--- config.mk ---
export PLATFORM = ihp-sg13g2
export DESIGN_NAME = exec_wb_stage_flat
export DESIGN_NICKNAME = d
export VERILOG_FILES = /design/src/rtl/exec_wb_stage_if.sv /design/src/rtl/exec_wb_stage.sv /design/src/flat_wrapper.sv
export SDC_FILE = /design/constraint.sdc
export NUM_CORES = 1
export LEC_CHECK = 0
export BUFFER_PORTS_ARGS = -buffer_cell sg13g2_buf_2
export CAP_MARGIN = 30
export CORE_MARGIN = 35
export CORE_UTILIZATION = 55
export CTS_BUF_LIST = sg13g2_buf_4 sg13g2_buf_8
export CTS_CLUSTER_DIAMETER = 80
export DETAILED_ROUTE_END_ITERATION = 10
export GPL_ROUTABILITY_DRIVEN = 0
export PLACE_DENSITY = 0.82
export SYNTH_ARGS = -nofsm -noshare
export SYNTH_HDL_FRONTEND = slang
export SYNTH_SLANG_ARGS = --single-unit
--- constraint.sdc ---
create_clock -name Clk -period 2.7 [get_ports Clk]
set_input_delay 0.27 -clock Clk [delete_from_list [all_inputs] [get_ports Clk]]
set_output_delay 0.27 -clock Clk [all_outputs]
set_load 0.05 [all_outputs]
--- src/rtl/exec_wb_stage_if.sv ---
// ==== exec_wb_stage_if : issue handshake, register-file ports, status ====
// ==== Rev 1.0 ============================================================
`default_nettype none

interface exec_wb_stage_if;
  logic        In_Valid;
  logic        In_Ready;
  logic [2:0]  Op;
  logic [3:0]  Rs1;
  logic [3:0]  Rs2;
  logic [3:0]  Rd;
  logic        Hold;
  logic [3:0]  Re1;
  logic [3:0]  Re2;
  logic [15:0] D1;
  logic [15:0] D2;
  logic [3:0]  W;
  logic [15:0] Da;
  logic        WEn;
  logic        Zero;
  logic        Carry;
  logic [7:0]  Retired;

  modport slave (
    input  In_Valid, Op, Rs1, Rs2, Rd, Hold, D1, D2,
    output In_Ready, Re1, Re2, W, Da, WEn, Zero, Carry, Retired
  );

  modport master (
    output In_Valid, Op, Rs1, Rs2, Rd, Hold, D1, D2,
    input  In_Ready, Re1, Re2, W, Da, WEn, Zero, Carry, Retired
  );
endinterface

`default_nettype wire

--- src/rtl/exec_wb_stage.sv ---
// ==== exec_wb_stage : two-stage 16-bit ALU with EX/WB forwarding ====
// ==== Rev 1.0 =======================================================
`default_nettype none

module exec_wb_stage (
  input  logic           Clk,
  input  logic           Rst,
  exec_wb_stage_if.slave bus
);
  localparam logic [2:0] OP_ADD = 3'd0;
  localparam logic [2:0] OP_SUB = 3'd1;
  localparam logic [2:0] OP_AND = 3'd2;
  localparam logic [2:0] OP_OR  = 3'd3;
  localparam logic [2:0] OP_XOR = 3'd4;
  localparam logic [2:0] OP_SHL = 3'd5;
  localparam logic [2:0] OP_SHR = 3'd6;
  localparam logic [2:0] OP_MOV = 3'd7;

  logic        ex_valid;
  logic [2:0]  ex_op;
  logic [15:0] ex_a;
  logic [15:0] ex_b;
  logic [3:0]  ex_rd;
  logic [15:0] ex_result;
  logic        ex_carry;
  logic        ex_zero;

  logic        wb_valid;
  logic [3:0]  wb_rd;
  logic [15:0] wb_result;
  logic        wb_zero;
  logic        wb_carry;

  logic        zero_q;
  logic        carry_q;
  logic [7:0]  retired_q;

  logic        accept;
  logic        wen;
  logic [15:0] opnd_a;
  logic [15:0] opnd_b;

  assign accept       = bus.In_Valid & ~bus.Hold;
  assign wen          = wb_valid & ~bus.Hold;
  assign bus.In_Ready = ~bus.Hold;
  assign bus.Re1      = bus.Rs1;
  assign bus.Re2      = bus.Rs2;
  assign bus.W        = wb_rd;
  assign bus.Da       = wb_result;
  assign bus.WEn      = wen;
  assign bus.Zero     = zero_q;
  assign bus.Carry    = carry_q;
  assign bus.Retired  = retired_q;

  // The youngest producer wins: EX is newer than WB, which is newer than the file.
  always_comb begin
    opnd_a = bus.D1;
    if (ex_valid && (ex_rd == bus.Rs1))
      opnd_a = ex_result;
    else if (wb_valid && (wb_rd == bus.Rs1))
      opnd_a = wb_result;

    opnd_b = bus.D2;
    if (ex_valid && (ex_rd == bus.Rs2))
      opnd_b = ex_result;
    else if (wb_valid && (wb_rd == bus.Rs2))
      opnd_b = wb_result;
  end

  always_comb begin
    ex_result = 16'h0000;
    ex_carry  = 1'b0;
    case (ex_op)
      OP_ADD:  {ex_carry, ex_result} = {1'b0, ex_a} + {1'b0, ex_b};
      OP_SUB: begin
        ex_result = ex_a - ex_b;
        ex_carry  = (ex_a < ex_b);
      end
      OP_AND:  ex_result = ex_a & ex_b;
      OP_OR:   ex_result = ex_a | ex_b;
      OP_XOR:  ex_result = ex_a ^ ex_b;
      OP_SHL: begin
        ex_result = {ex_a[14:0], 1'b0};
        ex_carry  = ex_a[15];
      end
      OP_SHR: begin
        ex_result = {1'b0, ex_a[15:1]};
        ex_carry  = ex_a[0];
      end
      OP_MOV:  ex_result = ex_a;
      default: ex_result = 16'h0000;
    endcase
    ex_zero = (ex_result == 16'h0000);
  end

  always_ff @(posedge Clk or negedge Rst) begin
    if (!Rst) begin
      ex_valid <= 1'b0;
      ex_op    <= OP_ADD;
      ex_a     <= 16'h0000;
      ex_b     <= 16'h0000;
      ex_rd    <= 4'd0;
    end else if (!bus.Hold) begin
      ex_valid <= accept;
      if (accept) begin
        ex_op <= bus.Op;
        ex_a  <= opnd_a;
        ex_b  <= opnd_b;
        ex_rd <= bus.Rd;
      end
    end
  end

  always_ff @(posedge Clk or negedge Rst) begin
    if (!Rst) begin
      wb_valid  <= 1'b0;
      wb_rd     <= 4'd0;
      wb_result <= 16'h0000;
      wb_zero   <= 1'b0;
      wb_carry  <= 1'b0;
    end else if (!bus.Hold) begin
      wb_valid  <= ex_valid;
      wb_rd     <= ex_rd;
      wb_result <= ex_result;
      wb_zero   <= ex_zero;
      wb_carry  <= ex_carry;
    end
  end

  // Status reflects only instructions that actually reached the register file.
  always_ff @(posedge Clk or negedge Rst) begin
    if (!Rst) begin
      zero_q    <= 1'b0;
      carry_q   <= 1'b0;
      retired_q <= 8'd0;
    end else if (wen) begin
      zero_q    <= wb_zero;
      carry_q   <= wb_carry;
      retired_q <= retired_q + 8'd1;
    end
  end
endmodule

`default_nettype wire

--- src/flat_wrapper.sv ---
// flat-port wrapper written by rule: the top's interface ports become plain ports
module exec_wb_stage_flat 
  (Clk, Rst, bus_In_Valid, bus_Op, bus_Rs1, bus_Rs2, bus_Rd, bus_Hold, bus_D1, bus_D2, bus_In_Ready, bus_Re1, bus_Re2, bus_W, bus_Da, bus_WEn, bus_Zero, bus_Carry, bus_Retired);
  exec_wb_stage_if bus_i ();
  input  logic Clk;
  input  logic Rst;
  input wire logic [$bits(bus_i.In_Valid)-1:0] bus_In_Valid;
  input wire logic [$bits(bus_i.Op)-1:0] bus_Op;
  input wire logic [$bits(bus_i.Rs1)-1:0] bus_Rs1;
  input wire logic [$bits(bus_i.Rs2)-1:0] bus_Rs2;
  input wire logic [$bits(bus_i.Rd)-1:0] bus_Rd;
  input wire logic [$bits(bus_i.Hold)-1:0] bus_Hold;
  input wire logic [$bits(bus_i.D1)-1:0] bus_D1;
  input wire logic [$bits(bus_i.D2)-1:0] bus_D2;
  output wire logic [$bits(bus_i.In_Ready)-1:0] bus_In_Ready;
  output wire logic [$bits(bus_i.Re1)-1:0] bus_Re1;
  output wire logic [$bits(bus_i.Re2)-1:0] bus_Re2;
  output wire logic [$bits(bus_i.W)-1:0] bus_W;
  output wire logic [$bits(bus_i.Da)-1:0] bus_Da;
  output wire logic [$bits(bus_i.WEn)-1:0] bus_WEn;
  output wire logic [$bits(bus_i.Zero)-1:0] bus_Zero;
  output wire logic [$bits(bus_i.Carry)-1:0] bus_Carry;
  output wire logic [$bits(bus_i.Retired)-1:0] bus_Retired;
  assign bus_i.In_Valid = bus_In_Valid;
  assign bus_i.Op = bus_Op;
  assign bus_i.Rs1 = bus_Rs1;
  assign bus_i.Rs2 = bus_Rs2;
  assign bus_i.Rd = bus_Rd;
  assign bus_i.Hold = bus_Hold;
  assign bus_i.D1 = bus_D1;
  assign bus_i.D2 = bus_D2;
  assign bus_In_Ready = bus_i.In_Ready;
  assign bus_Re1 = bus_i.Re1;
  assign bus_Re2 = bus_i.Re2;
  assign bus_W = bus_i.W;
  assign bus_Da = bus_i.Da;
  assign bus_WEn = bus_i.WEn;
  assign bus_Zero = bus_i.Zero;
  assign bus_Carry = bus_i.Carry;
  assign bus_Retired = bus_i.Retired;
  exec_wb_stage u_core (.Clk(Clk), .Rst(Rst), .bus(bus_i));
endmodule
# Yosys cells after proc, flatten, opt, wreduce, memory -nomap -nowiden
# Cells that the tools add are included.
# W data, S select, Z words.
# word_totals
register_bits,73
inputBits,51
output_inout_bits,40
word_cells,47
# classes
n_addsub,3
n_lt_le_gt_ge,1
n_eq_ne,11
muxes,6
n_bitwise,6
n_reduce_logical,7
# ops
cell,count
$pmux W16 S8,1
$mux W16,4
$add A16 B16 Y17,1
$and A16 B16 Y16,1
$eq A4 B4 Y1,4
$logic_not A16 Y1,1
$lt A16 B16 Y1,1
$or A16 B16 Y16,1
$sub A16 B16 Y16,1
$xor A16 B16 Y16,1
$eq A3 B3 Y1 const B,4
$add A8 B1 Y8 const B,1
$eq A3 B2 Y1 const B,2
$logic_and A1 B1 Y1,4
$pmux W1 S4,1
$eq A3 B1 Y1 const B,1
$logic_not A3 Y1,1
$and A1 B1 Y1,2
$reduce_and A2 Y1,1
$not A1 Y1,1

# Logic depth before layout (Yosys ltp)
# Gate-level depths: netlist of run 1.
# logic_depth
word_depth,4
mapped_depth,13
mapped_depth_nobuf,10

# Worst setup path after synthesis of run 1
# Ideal clock, no wire load.
# synth_timing
path_type,reg2reg
from,register u_core.ex_a[0]
to,register u_core.wb_zero
setup_ps,129
arrival_time_ps,1731
required_ps,2571
setup_slack_ps,841
stages_incl_launch_ff,13
path_buffers,2
synth_period_minus_slack_ps,1859
path_cell_list,dfrbpq_1 buf_16 a21o_1 a21o_1 o21ai_1 a21oi_2 o21ai_1 a21o_1 mux2_1 or4_1 buf_1 or4_1 o21ai_1
# synth_via
elab_chain_cells,3
elab_cells_between_ends,7
cone_classes,add/sub: 2; mux: 1; bitwise: 3; reduce/logical: 1
# synth_rtl
item,line,source
from (decl),exec_wb_stage.sv:21,logic [15:0] ex_a;
from (signal assigned),exec_wb_stage.sv:107,ex_a <= opnd_a;
$sub A16 B16 Y16 (tied with other cells),exec_wb_stage.sv:76,ex_result = ex_a - ex_b;
$pmux W16 S8 *,exec_wb_stage.sv:73,case (ex_op)
$logic_not A16 Y1 *,exec_wb_stage.sv:93,ex_zero = (ex_result == 16'h0000);
to (signal assigned),exec_wb_stage.sv:125,wb_zero <= ex_zero;
to (decl),exec_wb_stage.sv:31,logic wb_zero;
# Every way passes the cells marked *; elsewhere a longest branch is shown, timed or not.
# A chain may end at the register's enable or synchronous reset.

# Worst setup path in the final report of run 1
# layout_timing
from,register u_core.ex_b[2]
to,register u_core.wb_zero
# layout_via
elab_chain_cells,3
elab_cells_between_ends,7
cone_classes,add/sub: 2; mux: 1; bitwise: 3; reduce/logical: 1
# layout_rtl
item,line,source
from (decl),exec_wb_stage.sv:22,logic [15:0] ex_b;
from (signal assigned),exec_wb_stage.sv:108,ex_b <= opnd_b;
$sub A16 B16 Y16 (tied with other cells),exec_wb_stage.sv:76,
$pmux W16 S8 *,exec_wb_stage.sv:73,
$logic_not A16 Y1 *,exec_wb_stage.sv:93,
# Marked as above.

==> summary by stage, run 1 <==
Drt
The initial detailed-routing violation count is between 500 and 600. The first TritonRoute pass finished after 5 iterations. After detailed routing, the average wire length per cell comes to around 28 µm.

The remaining number of nets flagged by the antenna check after routing is 0. After detailed routing, the Metal3 layer carries about 14000 µm of wire. The final route contains slightly above 7000 vias. The number of DRC violations after detailed routing is 0. Summed over all layers, the routed wires come to between 20000 and 30000 µm. In the final routing, the length of wire on Metal2 measures roughly 14000 µm. Using the TritonRoute via totals, the vias-per-cell ratio works out to about 6.8. The routed design uses between 1500 and 2000 µm of Metal4 wire.

Clock network
The clock net sink count is 73. The buffer count from post-CTS setup fixing is 0. CTS placed an instance of sg13g2_buf_8 at the clock tree root. The later pin in the worst-skew pair is clocked with a latency of between 200 and 250 ps. Once the clock tree was built, the resizer swapped 0 gates to a different size. In this run the number of H-tree levels came out at 4.

The maximum clock insertion buffer count is 2. The total of hold buffers inserted after clock tree synthesis is 0. The clock tree from TritonCTS is done. Buffers inserted during clock tree synthesis total 17. The clock transition at the registers of the reported paths is 30 ps.

Placed design
The total placed instance area is around 0.013 mm². In this run, placement finished with an instance count of ~1000. The setup slack after placement is about 450 ps. The number of buffers added on ports is 90. Detailed placement finished with a half-perimeter wire length of between 20000 and 25000 µm.

Worst setup path
The startpoint identified for the worst register-to-register timing path is u_core.ex_b[2]. The cell with the largest stage delay on the worst path is sg13g2_nand3_1. The critical path's most frequent cell is sg13g2_o21ai_1. The critical path goes through buf_1 > nand2b_1 > o21ai_1 > a21oi_2 > or3_1 > nand3_1 > xor2_1 > a221oi_1 > and4_1 > nand4_1 > o21ai_1. The number of cell instances on the worst register-to-register path is 11.

The class of the most critical setup path is flip-flop to flip-flop. For the worst setup path, the data required time is about 2800 ps. The type of origin of the critical path is a flip-flop. Of all nets on the critical path, the largest fanout is 7. The capturing element type of the critical path is a flip-flop. The maximum cell stage delay along the critical path is about 320 ps. The data arrival at the endpoint of the critical path is about 2400 ps. The internal reg-to-reg setup slack is between 300 and 400 ps. The worst register-to-register path ends at u_core.wb_zero.

Synthesis
The average instance area after synthesis is approximately 13 µm². The top-area cell type share of the netlist area is ~29%. Among all flip-flop cells after synthesis, the most frequent one is sg13g2_dfrbpq_1.

The number of nets in the synthesized netlist is 995. Summed over all instances, the cell type with the most area after synthesis is sg13g2_dfrbpq_1. In this run, synthesis produced a sequential element count of 73. The number of different library cells used by synthesis comes to 38. The mapped cell area is ~0.012 mm².

The synthesized instance count is approximately 940. In the post-synthesis netlist, the cell with the most instances is sg13g2_o21ai_1. For this run, the number of Yosys warnings is 1. The share of the Yosys chip area taken by registers is 29.3%. Ranked by instance count, the synthesized netlist is headed by 126 x sg13g2_o21ai_1, 110 x sg13g2_nand2_1, 88 x sg13g2_a21oi_1. In the post-synthesis netlist, the biggest area contributors are sg13g2_dfrbpq_1 29%, sg13g2_o21ai_1 9.4%, sg13g2_mux2_1 7.0%.

Power and ir drop
The completed layout was analyzed and its total power is around 4.6 mW. For this design the ratio of total power to cell area is roughly 340 mW/mm². The worst IR drop on VDD is 4470 µV. For this design the static power due to leakage is roughly 570 nW.

Timing
Across all setup checks in the final design, the least slack found is roughly 400 ps. The final-report hold violation count was 0. Between clock sinks in the finished design, the worst skew comes to between 5 and 6 ps. The aggregate negative setup slack is 0 ps. Setup violations remaining at the end of the flow were counted as 0.

The total count of max-transition violations in the final report is 0. Headroom to the max-slew limit came out at 74.3%. The tightest hold path in the finished design has a slack of around 210 ps. The timing-limited maximum frequency is approximately 0.43 GHz. The post-route minimum period is 2300 ps.

The number of max-fanout violations in the final report is 1. After layout, the worst path uses between 80% and 90% of the clock period. Setup repair after global routing left no endpoint under its margin.

For the pin with the worst max-slew slack, the measured transition is 644 ps.

Global routing
The initial antenna violation count was 0. The total overflow left after global routing is 0. The first-pass GRT wire length is 45400 µm. The largest net degree at the start of global routing is 17. The via count of the first global-routing pass was approximately 7000. For this run, the total global-route usage over all layers was measured as ~7.9%.

Outcome
The run finished, with violations left. The final reports fail on fanout limit.

Flow run
Across the run, the number of max-cap violations was 0.

Die
The initial utilization of the core area, before any placement, comes to a little under three fifths. The floorplan step set the die width to 219 µm. Row generation in the floorplan step produced 38 rows. In this run the standard cell core region covers 0.0214 mm². The floorplan step set the die height to about 220 µm. The number of ports placed on the die boundary is 91. Tap insertion was completed with 0 tapcells. The die covers ~0.048 mm².

Cells and area
The area of all placed cells without fillers is approximately 0.013 mm². Cells with a size suffix above 1 make up 11.8% of the layout. The filler cell count in the final layout is 1163. The net count of the finished layout is 1108.

Measured on the finished design, the core utilization comes to 62.2%. After the flow finishes, the layout carries non-filler instances totaling between 1000 and 1500. The number of antenna diodes in the final layout is 0. Relative to the synthesized area, the layout overhead comes to 8.75%. Across the whole layout, storage elements account for about 0.0036 mm².

Summing all multi-input logic gate instances after layout gives approximately 0.0075 mm².

Min path
The startpoint identified for the worst hold timing path is bus_Op[2]. The worst hold path endpoint is u_core.ex_op[2]. Counting instances, the worst hold path has a depth of 3. The type of the worst min-delay path is primary input to flip-flop.
## sequential cells by signal (all words and copies together) (netlist names)
name,flops
u_core.bus.Carry,1
u_core.bus.Da,16
u_core.bus.Retired,8
u_core.bus.W,4
u_core.bus.Zero,1
u_core.ex_a,16
u_core.ex_b,16
u_core.ex_op,3
u_core.ex_rd,4
u_core.ex_valid,1
u_core.wb_carry,1
u_core.wb_valid,1
u_core.wb_zero,1
## worst max path at each step
stage	from	endpoint	slack [ps]	cells past startpoint
6_report	u_core.ex_b[2]	u_core.wb_zero	400	11
5_1_grt	u_core.ex_a[3]	u_core.wb_zero	270	10
4_1_cts	u_core.ex_a[3]	u_core.wb_zero	440	10
3_5_place_dp	u_core.ex_a[3]	u_core.wb_zero	450	10
3_3_place_gp	u_core.ex_a[2]	u_core.wb_zero	540	11
2_1_floorplan	u_core.ex_a[0]	u_core.wb_zero	840	12
## critical path, delay by kind of cell (launching register included)
kind                   cells  cell delay [ps]
AND/OR/NAND/NOR            5              990
AO/OA/AOI/OAI              4              600
flip-flops                 1              240
XOR/XNOR                   1              180
buffers and inverters      1              170
## area by class of cell
type | instances | area share (%)
multi-input cells | 738 | 56.5
flip-flops and latches | 73 | 26.9
repair buffers | 196 | 12.0
clock buffers | 17 | 3.02
inverters | 31 | 1.31
clock inverters | 7 | 0.287
## placed cells by master (no fill, tap or decap), types with 20 or more instances in the layout
cell type	count
sg13g2_buf_2	95
sg13g2_inv_1	35
sg13g2_o21ai_1	126
sg13g2_nand2b_1	41
sg13g2_nor2b_1	33
sg13g2_xor2_1	21
sg13g2_a22oi_1	24
sg13g2_nor3_1	20
sg13g2_a21o_1	20
sg13g2_nand2_1	110
sg13g2_mux2_1	47
sg13g2_dfrbpq_1	73
sg13g2_nor2_1	61
sg13g2_a21oi_1	88
sg13g2_a221oi_1	24
sg13g2_buf_1	101
## where the power goes
part | total [mW] | internal [mW] | switching [mW]
clock | 0.758 | 0.465 | 0.293
combinational | 1.83 | 0.660 | 1.17
sequential | 1.97 | 1.79 | 0.188
## metal layers
metal   share of wire (%)  GRT usage (%)
Metal5              0.085              0
Metal4                5.3        0.00893
Metal3                 47           13.4
Metal2                 47           18.9
## cell families (layout without fill, tap and decap cells)
group | Yosys count | after routing | share of synthesized area (%)
flops | 73 | 73 | 29.3
compound gates | 286 | 286 | 23.4
mux | 48 | 48 | 7.14
xor+xnor | 40 | 40 | 4.75
simple gates | 364 | 364 | 26.1
buf+inv | 133 | 251 | 9.33
No activity file was read; power rests on OpenSTA's default activity.
==> inputs of run 2 (changes only) <==
Settings changed: ABC_AREA from default to 1, PLACE_DENSITY 0.82 to 0.84.
==> run 2 against run 1 <==
  * Sequential share of layout area grew 4.3 points
  * Non-clock buffer count fell by 53
  * Fmax up 1.1%
  * Hold slack worse by 93 ps
  * Cell count decreased by 7.9%
  * Die area fell by 10%
  * Flip-flop and latch count is the same
  * Utilization rose by 0.88 points
  * The flow still finishes with violations (fanout limit)
  * Worst setup slack gained 26 ps
  * Critical path depth rose by 9
  * Register-to-register slack gained 30 ps
==> summary by stage, run 2 <==
Clock network
The clock tree root driver cell is sg13g2_buf_4. The maximum clock insertion buffer count is 2 (unchanged). The count of cells resized by post-cts repair was 0 (unchanged). The latest clock arrival within the worst-skew pair came to 330 ps (+110 ps).

The buffer count from post-CTS setup fixing is 0 (unchanged). The clock transition at the registers of the reported paths is 40 ps (about the same). The total of hold buffers inserted after clock tree synthesis is 0 (unchanged). The number of H-tree branching levels is 4 (unchanged). TritonCTS built the clock tree. The number of buffers created by CTS is 17 (unchanged).

The clock net sink count is 73 (unchanged).

Worst setup path
The biggest fanout along the worst timing path is 7 (unchanged). The capturing element type of the critical path is a flip-flop. The signal on the critical path passes through xor2_1 > nand2_2 > nand2_2 > nand2_1 > nand2_2 > nand2_2 > nand3_1 > nand3_1 > nand3_1 > nand3_1 > nor2b_1 > a21oi_1 > nand3_1 > nor2_1 > nand3_1 > nor2_1 > nand2_1 > nor2_1 > nand2b_2 > nand2_2. Among all stages on the critical path, the largest delay is contributed by sg13g2_dfrbpq_1. The type of origin of the critical path is a flip-flop. The data required time at the worst endpoint came to 2910 ps (+120 ps). The maximum cell stage delay along the critical path was 260 ps (-60 ps). The critical path's most frequent cell is sg13g2_nand3_1.

The data arrival at the endpoint of the critical path is 2490 ps (+90 ps). The class of the most critical setup path is flip-flop to flip-flop.

Flow run
The count of maximum capacitance violations was 0 (unchanged).

Synthesis
The top-area cell type share of the netlist area came to 34.4% (+5.1 points). Ranked by instance count, the synthesized netlist is headed by 157 x sg13g2_nand2_1, 103 x sg13g2_inv_1, 103 x sg13g2_o21ai_1. By area the synthesized netlist is led by sg13g2_dfrbpq_1 34%, sg13g2_nand2_1 11%, sg13g2_o21ai_1 9.0%. The flip-flop and latch count after synthesis came to 73 (unchanged). Summed over all instances, the cell type with the most area after synthesis is sg13g2_dfrbpq_1. The average instance area after synthesis was 12.1 µm² (-6.6%). The synthesis warning total came to 1 (unchanged).

The synthesized instance count came to 860 (-8.9%). The most repeated cell in the gate-level netlist after synthesis is sg13g2_nand2_1. The mapped cell area is 0.0104 mm² (-15%). The number of library cell types mapped by synthesis is 33 (-13%). The synthesized netlist net count came to 911 (-8.4%). The most common flop cell mapped by yosys is sg13g2_dfrbpq_1. The share of synthesized area occupied by flip-flops and latches is 34.4% (+5.1 points).

Power and ir drop
The worst IR drop on VDD is 5260 µV (+18%). The leakage component of the power came to 474 nW (-17%). The power per cell area is 336 mW/mm² (-2.2%).

Outcome
The checks that failed: fanout limit. The flow ran to the end, but the final reports show violations.

Timing
The final-report hold violation count came to 0 (unchanged). The final-report setup violation count is 0 (unchanged). The post-route minimum period came to 2280 ps (-25.7 ps). The pin slew with the least headroom to its limit is 535 ps (-109 ps). The final worst slack is 422 ps (+25.7 ps).

The clock skew after layout is 5.56 ps (-0.288 ps). The aggregate negative setup slack is 0 ps (unchanged). The timing-limited maximum frequency is 0.439 GHz (+1.1%). The max-slew headroom at the worst pin is 78.7% (+4.4 points). The total count of max-transition violations in the final report is 0 (unchanged). The number of max-fanout violations in the final report was 1 (unchanged). The part of the cycle the worst path needs was 84.4% (-0.95 points). Setup repair after global routing left no endpoint under its margin.

The minimum hold slack was 118 ps (-93.2 ps).

Die
The number of ports placed on the die boundary is 91 (unchanged). The effective utilization at floorplan is 57.2% (+0.077 points). The tap cell count is 0 (unchanged).

The die span in x was 207 µm (-5.3%). The area of the die is 0.0430 mm² (-10%). The die span in y is 207 µm (-5.3%). The cell row count was 35 (-7.9%). The core outline area is 0.0182 mm² (-15%).

Cells and area
The final net count is 1024 (-7.6%). The filler cell count in the final layout is 1018 (-12%). Leaving out fill and tap cells, the most frequent cell in the layout is sg13g2_nand2_1. The final cell count without fillers is 978 (-7.9%). The layout-stage area growth over the synthesis result is 10.1%. The core utilization of the finished layout is 63.0% (+0.88 points). In the layout the commonest cells are 157 x sg13g2_nand2_1, 110 x sg13g2_inv_1, 103 x sg13g2_o21ai_1.

The share of post-route cells with drive strength above 1 is 14.7% (+3.0 points). The count of antenna diodes in the layout came to 0 (unchanged).

Global routing
The initial antenna violation count is 0 (unchanged). The via count of the first global-routing pass is 5930 (-15%). The first-pass GRT wire length is 37700 µm (-17%). The final global-route overflow total is 0 (unchanged). The largest net degree at the start of global routing is 17 (unchanged). The total routing resource utilization after global routing is 7.60% (-0.33 points).

Drt
The Metal3 wire length came to 11500 µm (-17%). The routed wire length on Metal4 is 1120 µm (-28%). The per-cell via count in the routed design came to 6.18 (-8.8%). The number of detailed-route iterations in the first pass is 5 (unchanged). The initial detailed-routing violation count is 367 (-32%). The total vias in the final route is 6043 (-16%). The Metal2 wire length is 11800 µm (-15%). The wire length per cell after detailed routing is 25.0 µm (-9.4%). The remaining number of nets flagged by the antenna check after routing is 0 (unchanged). The number of DRC violations after detailed routing is 0 (unchanged). The sum of routed wire length over all layers is 24500 µm (-17%).

Placed design
The cell count after placement is 954 (-8.1%). The number of buffers added on ports is 90 (unchanged). The final HPWL from detailed placement is 20200 µm (-15%).

The setup slack after placement is 466 ps (+12.7 ps).

Min path
The min-delay analysis places its worst path in the category primary input to flip-flop.
==> run 2: cell count changes after synthesis, sizes merged, moves of 27 or more <==
cell and delta:
inv +78, nand2 +67, buf -53, mux2 -46
nand2b -34, nor2 +30, nand3 +27
==> run 2: layout make-up <==
class / count / area [µm²] / share of cell area, %
multi-input combinational: 629 / 5630 / 49.2
sequential: 73 / 3580 / 31.2
timing repair buffer: 143 / 1210 / 10.5
inverter: 109 / 608 / 5.31
clock buffer: 17 / 392 / 3.42
clock inverter: 7 / 38.1 / 0.333
==> run 2: worst paths after layout <==
kind | startpoint | endpoint | slack [ps] | cells after the start
min in group asynchronous | Rst | u_core.bus.W[0] | 160 | 1
worst min-delay path | bus_Rd[0] | u_core.ex_rd[0] | 120 | 3
max in group asynchronous | Rst | u_core.ex_b[11] | 1830 | 4
worst max-delay path | u_core.ex_a[2] | u_core.wb_zero | 420 | 20
worst min register to register | u_core.bus.Retired[7] | u_core.bus.Retired[7] | 280 | 1
worst max register to register | u_core.ex_a[2] | u_core.wb_zero | 420 | 20
==> run 2: cells by family (layout without fill, tap and decap cells) <==
family          Yosys count  count (layout)  synth area share (%)
compound gates          232             232                  21.1
xor+xnor                 29              29                  4.05
flops                    73              73                  34.4
simple gates            366             366                  28.6
mux                       2               2                 0.349
buf+inv                 158             276                  11.5
==> run 2: worst max-delay path: cells and delay by family (launching register included) <==
family,cells,cell delay (ps)
flops,1,260
xor+xnor,1,240
compound gates,1,260
simple gates,18,1390
==> run 2: routing by layer <==
layer	vias up	share of wire, %	global-route usage, %
Metal5	-	0.25	0
Metal4	8	4.6	0.0306
Metal3	207	47	13.0
Metal2	2725	48	17.8
Metal1	3103	-	-
==> run 2: power breakdown <==
part | internal, mW | switching (mW)
registers | 1.71 | 0.125
clock network | 0.453 | 0.312
logic | 0.399 | 0.843
total | 2.56 | 1.28
==> run 2: per-stage QoR <==
| stage | instance area (µm²) | total power, mW |
|---|---|---|
| after floorplan | 10400 | 2.75 |
| after global placement | 11000 | 3.06 |
| after detailed placement | 11000 | 3.08 |
| after CTS | 11400 | 3.84 |
| after global routing | 11400 | 4.04 |
| final | 11400 | 3.84 |
